File: src/rtl/reg_write_arbiter.sv
// Round-robin write arbiter that commits one requester's word at a time into a
// shared holding register, acknowledging each commit with a one-cycle pulse.
module reg_write_arbiter #(
    parameter int WIDTH = 8,
    parameter int NREQ  = 4,
    parameter int CW    = 16
) (
    input  logic                    clk,
    input  logic                    reset,
    input  logic                    en,
    input  logic [NREQ-1:0]         req,
    input  logic [NREQ*WIDTH-1:0]   wdata,
    output logic [NREQ-1:0]         gnt,
    output logic [NREQ-1:0]         ack,
    output logic [WIDTH-1:0]        q,
    output logic                    q_valid,
    output logic [2:0]              owner,
    output logic                    busy,
    output logic [CW-1:0]           commit_count
);

    typedef enum logic [1:0] {
        ST_IDLE  = 2'd0,
        ST_GRANT = 2'd1,
        ST_ACK   = 2'd2
    } state_t;

    state_t             state_q;
    logic [2:0]         win_q;
    logic [2:0]         ptr_q;
    logic [NREQ-1:0]    gnt_q;
    logic [NREQ-1:0]    ack_q;
    logic [WIDTH-1:0]   q_q;
    logic               q_valid_q;
    logic [2:0]         owner_q;
    logic [CW-1:0]      cnt_q;

    logic [2*NREQ-1:0]  dbl_s;
    logic [NREQ-1:0]    rot_s;
    logic [2:0]         off_s;
    logic [3:0]         sum_s;
    logic [2:0]         win_s;
    logic               hit_s;
    logic [WIDTH-1:0]   wsel_s;
    logic [2:0]         ptr_next_s;

    function automatic logic [NREQ-1:0] onehot(input logic [2:0] idx);
        logic [NREQ-1:0] oh;
        for (int i = 0; i < NREQ; i++) begin
            oh[i] = (idx == 3'(i));
        end
        return oh;
    endfunction

    // Rotate requests so the pointer position sits at bit 0, then take the lowest set bit.
    always_comb begin
        dbl_s = {req, req} >> ptr_q;
        rot_s = dbl_s[NREQ-1:0];
        off_s = 3'd0;
        for (int k = NREQ - 1; k >= 0; k--) begin
            if (rot_s[k]) begin
                off_s = 3'(k);
            end else begin
                off_s = off_s;
            end
        end
        sum_s = {1'b0, ptr_q} + {1'b0, off_s};
        if (sum_s >= 4'(NREQ)) begin
            win_s = 3'(sum_s - 4'(NREQ));
        end else begin
            win_s = sum_s[2:0];
        end
        hit_s = |req;
    end

    // Data slice of the latched winner and the pointer position just past it.
    always_comb begin
        wsel_s = '0;
        for (int i = 0; i < NREQ; i++) begin
            if (win_q == 3'(i)) begin
                wsel_s = wdata[i*WIDTH +: WIDTH];
            end else begin
                wsel_s = wsel_s;
            end
        end
        if (win_q == 3'(NREQ - 1)) begin
            ptr_next_s = 3'd0;
        end else begin
            ptr_next_s = win_q + 3'd1;
        end
    end

    // Grant/commit/acknowledge sequencer with all outputs registered.
    always_ff @(posedge clk or posedge reset) begin
        if (reset) begin
            state_q   <= ST_IDLE;
            win_q     <= 3'd0;
            ptr_q     <= 3'd0;
            gnt_q     <= '0;
            ack_q     <= '0;
            q_q       <= '0;
            q_valid_q <= 1'b0;
            owner_q   <= 3'd0;
            cnt_q     <= '0;
        end else begin
            case (state_q)
                ST_IDLE: begin
                    if (en && hit_s) begin
                        win_q   <= win_s;
                        gnt_q   <= onehot(win_s);
                        state_q <= ST_GRANT;
                    end else begin
                        gnt_q   <= '0;
                    end
                end
                ST_GRANT: begin
                    q_q       <= wsel_s;
                    owner_q   <= win_q;
                    q_valid_q <= 1'b1;
                    cnt_q     <= cnt_q + {{(CW-1){1'b0}}, 1'b1};
                    ack_q     <= onehot(win_q);
                    gnt_q     <= '0;
                    ptr_q     <= ptr_next_s;
                    state_q   <= ST_ACK;
                end
                ST_ACK: begin
                    ack_q   <= '0;
                    state_q <= ST_IDLE;
                end
                default: begin
                    gnt_q   <= '0;
                    ack_q   <= '0;
                    state_q <= ST_IDLE;
                end
            endcase
        end
    end

    assign gnt          = gnt_q;
    assign ack          = ack_q;
    assign q            = q_q;
    assign q_valid      = q_valid_q;
    assign owner        = owner_q;
    assign busy         = (state_q != ST_IDLE);
    assign commit_count = cnt_q;

endmodule

File: config.mk
export PLATFORM = ihp-sg13g2
export DESIGN_NAME = reg_write_arbiter
export DESIGN_NICKNAME = d
export VERILOG_FILES = /design/src/rtl/reg_write_arbiter.sv
export SDC_FILE = /design/constraint.sdc
export NUM_CORES = 1
export LEC_CHECK = 0
export BUFFER_PORTS_ARGS = -buffer_cell sg13g2_buf_4
export CORE_UTILIZATION = 52
export CTS_BUF_LIST = sg13g2_buf_4 sg13g2_buf_8
export CTS_CLUSTER_DIAMETER = 200
export CTS_CLUSTER_SIZE = 4
export DETAILED_ROUTE_END_ITERATION = 10
export PLACE_DENSITY = 0.83
export RECOVER_POWER = 100
export SYNTH_ARGS = -nofsm -noshare
export SYNTH_HDL_FRONTEND = slang
export SYNTH_SLANG_ARGS = --single-unit
File: constraint.sdc
create_clock -name clk -period 1.7 [get_ports clk]
set_clock_uncertainty 0.1 [all_clocks]
set_input_delay 0 -clock clk [delete_from_list [all_inputs] [get_ports clk]]
set_output_delay 0 -clock clk [all_outputs]
set_load 0.1 [all_outputs]
==> metrics.csv, run 1 <==
metric,value,unit
path_max_fanout,8,
final_antenna_net_count,0,
min_period_over_period,90.45,%
vias,1535,
yosysUniqueCellTypes,29,
cp.arrival,1.55,ns
ys_seq_elements,42,
grt_max_degree,9,
initial_core_util,53.56,%
clkSinkCount,42,
clkTransAtPathRegs,0.05,ns
synth_area,3763,sq um
placementRows,22,
dpl.cell_count,261,
dieHeight,120.1,um
synth_nets,221,
period_minus_slack,1.538,ns
dp_slack,0.1735,ns
final_cell_mix,"buf_1, buf_4, dfrbpq_1, inv_1, xnor2_1",
slew_viol_final,0,
postSynthCellCount,182,
final_common_cell,buf_1,
setup_slack,0.1623,ns
synth.yosys.seq_area_share,54.68,%
tap_cells,0,
powerDensity,829.9,nW/um^2
io_pins,76,
routabilityCongestion,0.4719,
avgSynthCellArea,20.68,sq um
max_slew_margin,82.38,%
clk_path_buf_depth,2,
ir_worst_vdd,0.002990,V
grt_pass1_wl,10990,um
drtIter0Drc,60,
port_buffers,74,
cellLeakagePower,168.4,nW
antenna_found_initial,0,
die_w,120.1,um
fin_nets,312,
dr.pass1.iters,4,
drt_wl_total,7079,um
status,"finished, final reports clean",
via_per_inst,5.542,
wl_per_cell,25.56,um
cts_setup_buffers,0,
crit_required,1.71,ns
min_path_type,in2reg,
cts_buffers,9,
core_area,7025,sq um
antenna_cells,0,
rsz0062_at_grt,no,
stdcell_count,277,
setup_violations,0,
start_kind,flop,
root_buffer,buf_4,
grt_pass1_vias,1613,
fin_setup_tns,0,ns
syn2layout_area_growth,27.29,%
hpwl,5868,um
crit_type,reg2reg,
htreeDepth,3,
fin_hold_ws,0.01832,ns
drive_above_1_share,17.69,%
worst_pin_slew,0.4419,ns
grt-ovfl-total,0,
die_area,14420,sq um
grt.total_usage,7.078,%
worst_setup_path_end_kind,flop,
cts_tree,done,
drc,0,
maxCapViolCount,0,
fmax,0.6503,GHz
drv_fanout,0,
synth_warnings,1,
insertion_delay,0.23,ns
finalHoldViolations,0,
[synth_stat cells]
master	instances	area, sq um
o21ai_1	5	45.36
nor3_2	1	16.33
nor2b_1	2	18.14
nor3_1	2	18.14
nor4_2	1	21.77
nand2b_1	7	63.50
nand3_1	13	117.9
tielo	1	7.258
mux2_1	12	217.7
inv_1	9	48.99
dfrbpq_1	42	2058
nand4_1	2	21.77
nor2b_2	1	12.70
buf_2	1	9.072
and2_1	3	27.22
a21oi_1	9	81.65
buf_1	8	58.06
nor2_1	7	50.80
a21o_1	2	25.40
nand2_1	11	79.83
nand3b_1	6	76.20
nor4_1	1	10.89
and3_1	2	25.40
xnor2_1	14	203.2
or2_1	5	45.36
mux4_1	8	304.8
a221oi_1	1	14.52
or3_1	2	25.40
xor2_1	4	58.06
[report_power, final]
part           total (mW)  internal [mW]  switching [mW]
logic                1.68          0.514            1.17
registers            1.87           1.72           0.142
clock network       0.429          0.205           0.224
total                3.98           2.44            1.53
[sequential cells by signal (all words and copies together) (netlist names)]
signal / cells
owner: 2
ack: 4
ptr_q: 3
gnt: 4
q: 8
state_q: 2
q_valid: 1
commit_count: 16
win_q: 2
[cell families after synthesis]
family / after synthesis / synth area share (%)
and+or+nand+nor: 66 / 16.78
DFF: 42 / 54.68
muxes: 20 / 13.89
xor gates and xnor gates: 18 / 6.943
buffers and inverters: 18 / 3.086
AOI/OAI and AO/OA: 17 / 4.436
other: 1 / 0.1929
[worst max-delay path, stage by stage (launching register included)]
cell and delay (ns):
dfrbpq_1 0.21, nor2b_2 0.21, nand4_1 0.21, or2_1 0.20, nor3_2 0.20, nand4_1 0.18
xnor2_1 0.11
[cell type report]
| class | count | area (sq um) |
|---|---|---|
| clock buffers | 9 | 130.6 |
| clock inverters | 6 | 32.66 |
| fillers | 341 | 2235 |
| inverters | 9 | 48.99 |
| multi-input cells | 121 | 1582 |
| flip-flops and latches | 42 | 2058 |
| tie cells | 1 | 7.258 |
| repair buffers | 89 | 930.8 |
[per-stage QoR]
| stage | utilization [%] | power [mW] | area [sq um] |
|---|---|---|---|
| 5_1_grt | 68.18 | 4.136 | 4790 |
| 6_report | 68.18 | 3.975 | 4790 |
| 3_5_place_dp | 69.37 | 3.747 | 4873 |
| 3_3_place_gp | 69.37 | 3.723 | 4873 |
| 4_1_cts | 71.93 | 4.177 | 5053 |
| 2_1_floorplan | - | 3.253 | 3763 |
[path summary, 6_finish.rpt]
path | slack (ns) | to | cells after the start | startpoint
min in group asynchronous | 0.14 | commit_count[4] | 2 | reset
worst max register to register | 0.16 | commit_count[15] | 6 | state_q[0]
worst min register to register | 0.18 | commit_count[15] | 1 | commit_count[15]
worst max-delay path | 0.16 | commit_count[15] | 6 | state_q[0]
worst min-delay path | 0.02 | q[0] | 3 | wdata[8]
max in group asynchronous | 0.87 | q[5] | 4 | reset
[layer usage]
metal | vias to the layer above | part of all wire, % | GRT usage [%] | wire length, um
Metal2 | 662 | 56 | 18.50 | 3989
Metal3 | 13 | 43 | 10.75 | 3046
Metal4 | 0 | 0.62 | 0 | 44
Metal1 | 860 | - | - | -
Metal5 | - | 0 | 0 | 0
[repair_timing]
| action | CTS | global route |
|---|---|---|
| resized for setup | 0 | 0 |
| hold buffers | 1 | 0 |
| hold endpoints to repair | 1 | 0 |
Power figures use the tool's default switching activity.
==> inputs of run 2 (changes only) <==
--- a/config.mk
+++ b/config.mk
@@ -12,7 +12,7 @@
 export CTS_CLUSTER_SIZE = 4
 export DETAILED_ROUTE_END_ITERATION = 10
 export PLACE_DENSITY = 0.83
-export RECOVER_POWER = 100
+export RECOVER_POWER = 25
 export SYNTH_ARGS = -nofsm -noshare
 export SYNTH_HDL_FRONTEND = slang
 export SYNTH_SLANG_ARGS = --single-unit
==> run 2 against run 1 <==
  * Combinational power increased by 9.5%
  * Sequential share of layout area is 2.2 points lower
  * Via count up 0.65%
  * Routed wire length is essentially flat
  * Non-clock buffer count is the same
  * Setup slack improved by 0.0016 ns
  * Fmax grew 0.10%
  * Power grew 4.4%
  * Worst hold slack about the same
  * Largest power group unchanged
==> metrics.csv, run 2 (synthesis gave the netlist of run 1 again) <==
metric,value,unit
cpMostUsedCell,nand4_1,
slew_viol_final,0,
setup_violations,0,
largest_reg_flops,16,
max_slew_margin,90.64,%
via_per_inst,5.578,
status,"finished, final reports clean",
finalHoldViolations,0,
min_period_over_period,90.36,%
multi_input_area,1582,sq um
combPwrFrac,44.3,%
drv_fanout,0,
final_common_cell,buf_4,
crit_slowest_cell,dfrbpq_1,
grt.total_usage,7.078,%
hold_path_end,q[0],
fillCellCount,313,
register_area,2058,sq um
crit_chain,nor2b_2 > nand4_1 > or2_1 > nor3_2 > nand4_1 > xnor2_1,
fmax,0.6510,GHz
fin_setup_tns,0,ns
powerDensity,821.4,nW/um^2
grt_pass1_wl,10990,um
vias,1545,
dpl.cell_count,261,
clock_power_share,10.3,%
crit_type,reg2reg,
clkSinkCount,42,
timing.rr.start,state_q[0],
syn2layout_area_growth,34.28,%
die_w,120.1,um
initial_core_util,53.56,%
fin_hold_ws,0.01852,ns
reg2reg_slack,0.16,ns
rsz0062_at_grt,no,
grt-ovfl-total,0,
r2r_end,commit_count[15],
period_minus_slack,1.536,ns
insertion_delay,0.23,ns
drtIter0Drc,56,
path_max_fanout,8,
crit_required,1.71,ns
max_stage_delay,0.21,ns
netSwitchingPower,1.546,mW
power.share.sequential,45.4,%
routabilityCongestion,0.4719,
cp.arrival,1.55,ns
clkTransAtPathRegs,0.05,ns
clk_path_buf_depth,2,
worst_setup_path_end_kind,flop,
holdPathStages,3,
cts_buffers,9,
placementRows,22,
p_int,2.604,mW
port_buffers,74,
min-delay-start,wdata[8],
hpwl,5868,um
drt_wl_total,7086,um
crit_family,simple AND/OR/NAND/NOR gates,
tap_cells,0,
dieHeight,120.1,um
grt_pass1_vias,1613,
root_buffer,buf_4,
antenna_cells,0,
die_area,14420,sq um
io_pins,76,
critPathBufInv,0,
worst_pin_slew,0.2346,ns
min_path_type,in2reg,
fin_nets,312,
grt_max_degree,9,
final_cell_mix,"buf_4, dfrbpq_1, inv_1, xnor2_1",
final_antenna_net_count,0,
dr.pass1.iters,4,
start_kind,flop,
swShare,37.25,%
core_area,7025,sq um
cellLeakagePower,161.6,nW
antenna_found_initial,0,
ir_worst_vdd,0.003169,V
wl_per_cell,25.58,um
maxCapViolCount,0,
cts_setup_buffers,0,
post-route-util,71.93,%
drc,0,
stdcell_count,277,
drive_above_1_share,31.05,%
r2r_cells,6,
htreeDepth,3,
cts_tree,done,
[run 2: cell count changes in the layout (fill, tap and decap cells not counted)]
cell   previous run  this run
buf_1            50        13
buf_4            46        82
buf_2             0         1
[run 2: tightest hold or removal path, delay by kind of cell]
kind | cells | cell delay, ns
muxes | 2 | 0.22
buffers and inverters | 1 | 0.06
[run 2: cell type report]
cell class / count / area share [%]
clock buffers: 9 / 2.585
repair buffers: 89 / 23.63
flip-flops and latches: 42 / 40.72
clock inverters: 6 / 0.6463
tie cells: 1 / 0.1436
multi-input cells: 121 / 31.31
inverters: 9 / 0.9695
[run 2: worst max-delay path by stage]
stage	from	end	slack (ns)	cells past startpoint
2_1_floorplan	commit_count[0]	commit_count[15]	0.11	5
5_1_grt	state_q[0]	commit_count[15]	0.04	6
3_3_place_gp	state_q[0]	commit_count[15]	0.23	6
3_5_place_dp	state_q[0]	commit_count[15]	0.17	6
4_1_cts	state_q[0]	commit_count[15]	0.17	6
6_report	state_q[0]	commit_count[15]	0.16	6
[run 2: layer usage]
| layer | routed length (um) | part of all wire (%) | vias up | track usage [%] |
|---|---|---|---|---|
| Metal5 | 0 | 0 | - | 0 |
| Metal4 | 50 | 0.71 | 0 | 0 |
| Metal3 | 3087 | 44 | 12 | 10.75 |
| Metal2 | 3948 | 56 | 672 | 18.50 |
| Metal1 | - | - | 861 | - |
[run 2: metrics by stage]
stage	worst slack (ns)	total power, mW	instance area, sq um
finish	0.1639	4.151	5053
CTS	0.1671	4.177	5053
floorplan	0.1074	3.253	3763
global placement	0.2256	3.723	4873
global route	0.04487	4.311	5053
detailed placement	0.1735	3.747	4873
[run 2: repair_timing]
| item | CTS | global route |
|---|---|---|
| hold buffers | 1 | 0 |
| hold endpoints to repair | 1 | 0 |
| resized for setup | 0 | 0 |
[run 2: power groups by stage]
stage	clock, mW	sequential, mW	combinational, mW
floorplan	0	2.62	0.633
global placement	0	1.89	1.83
detailed placement	0	1.90	1.85
CTS	0.437	1.89	1.85
global route	0.480	1.91	1.92
finish	0.429	1.88	1.84
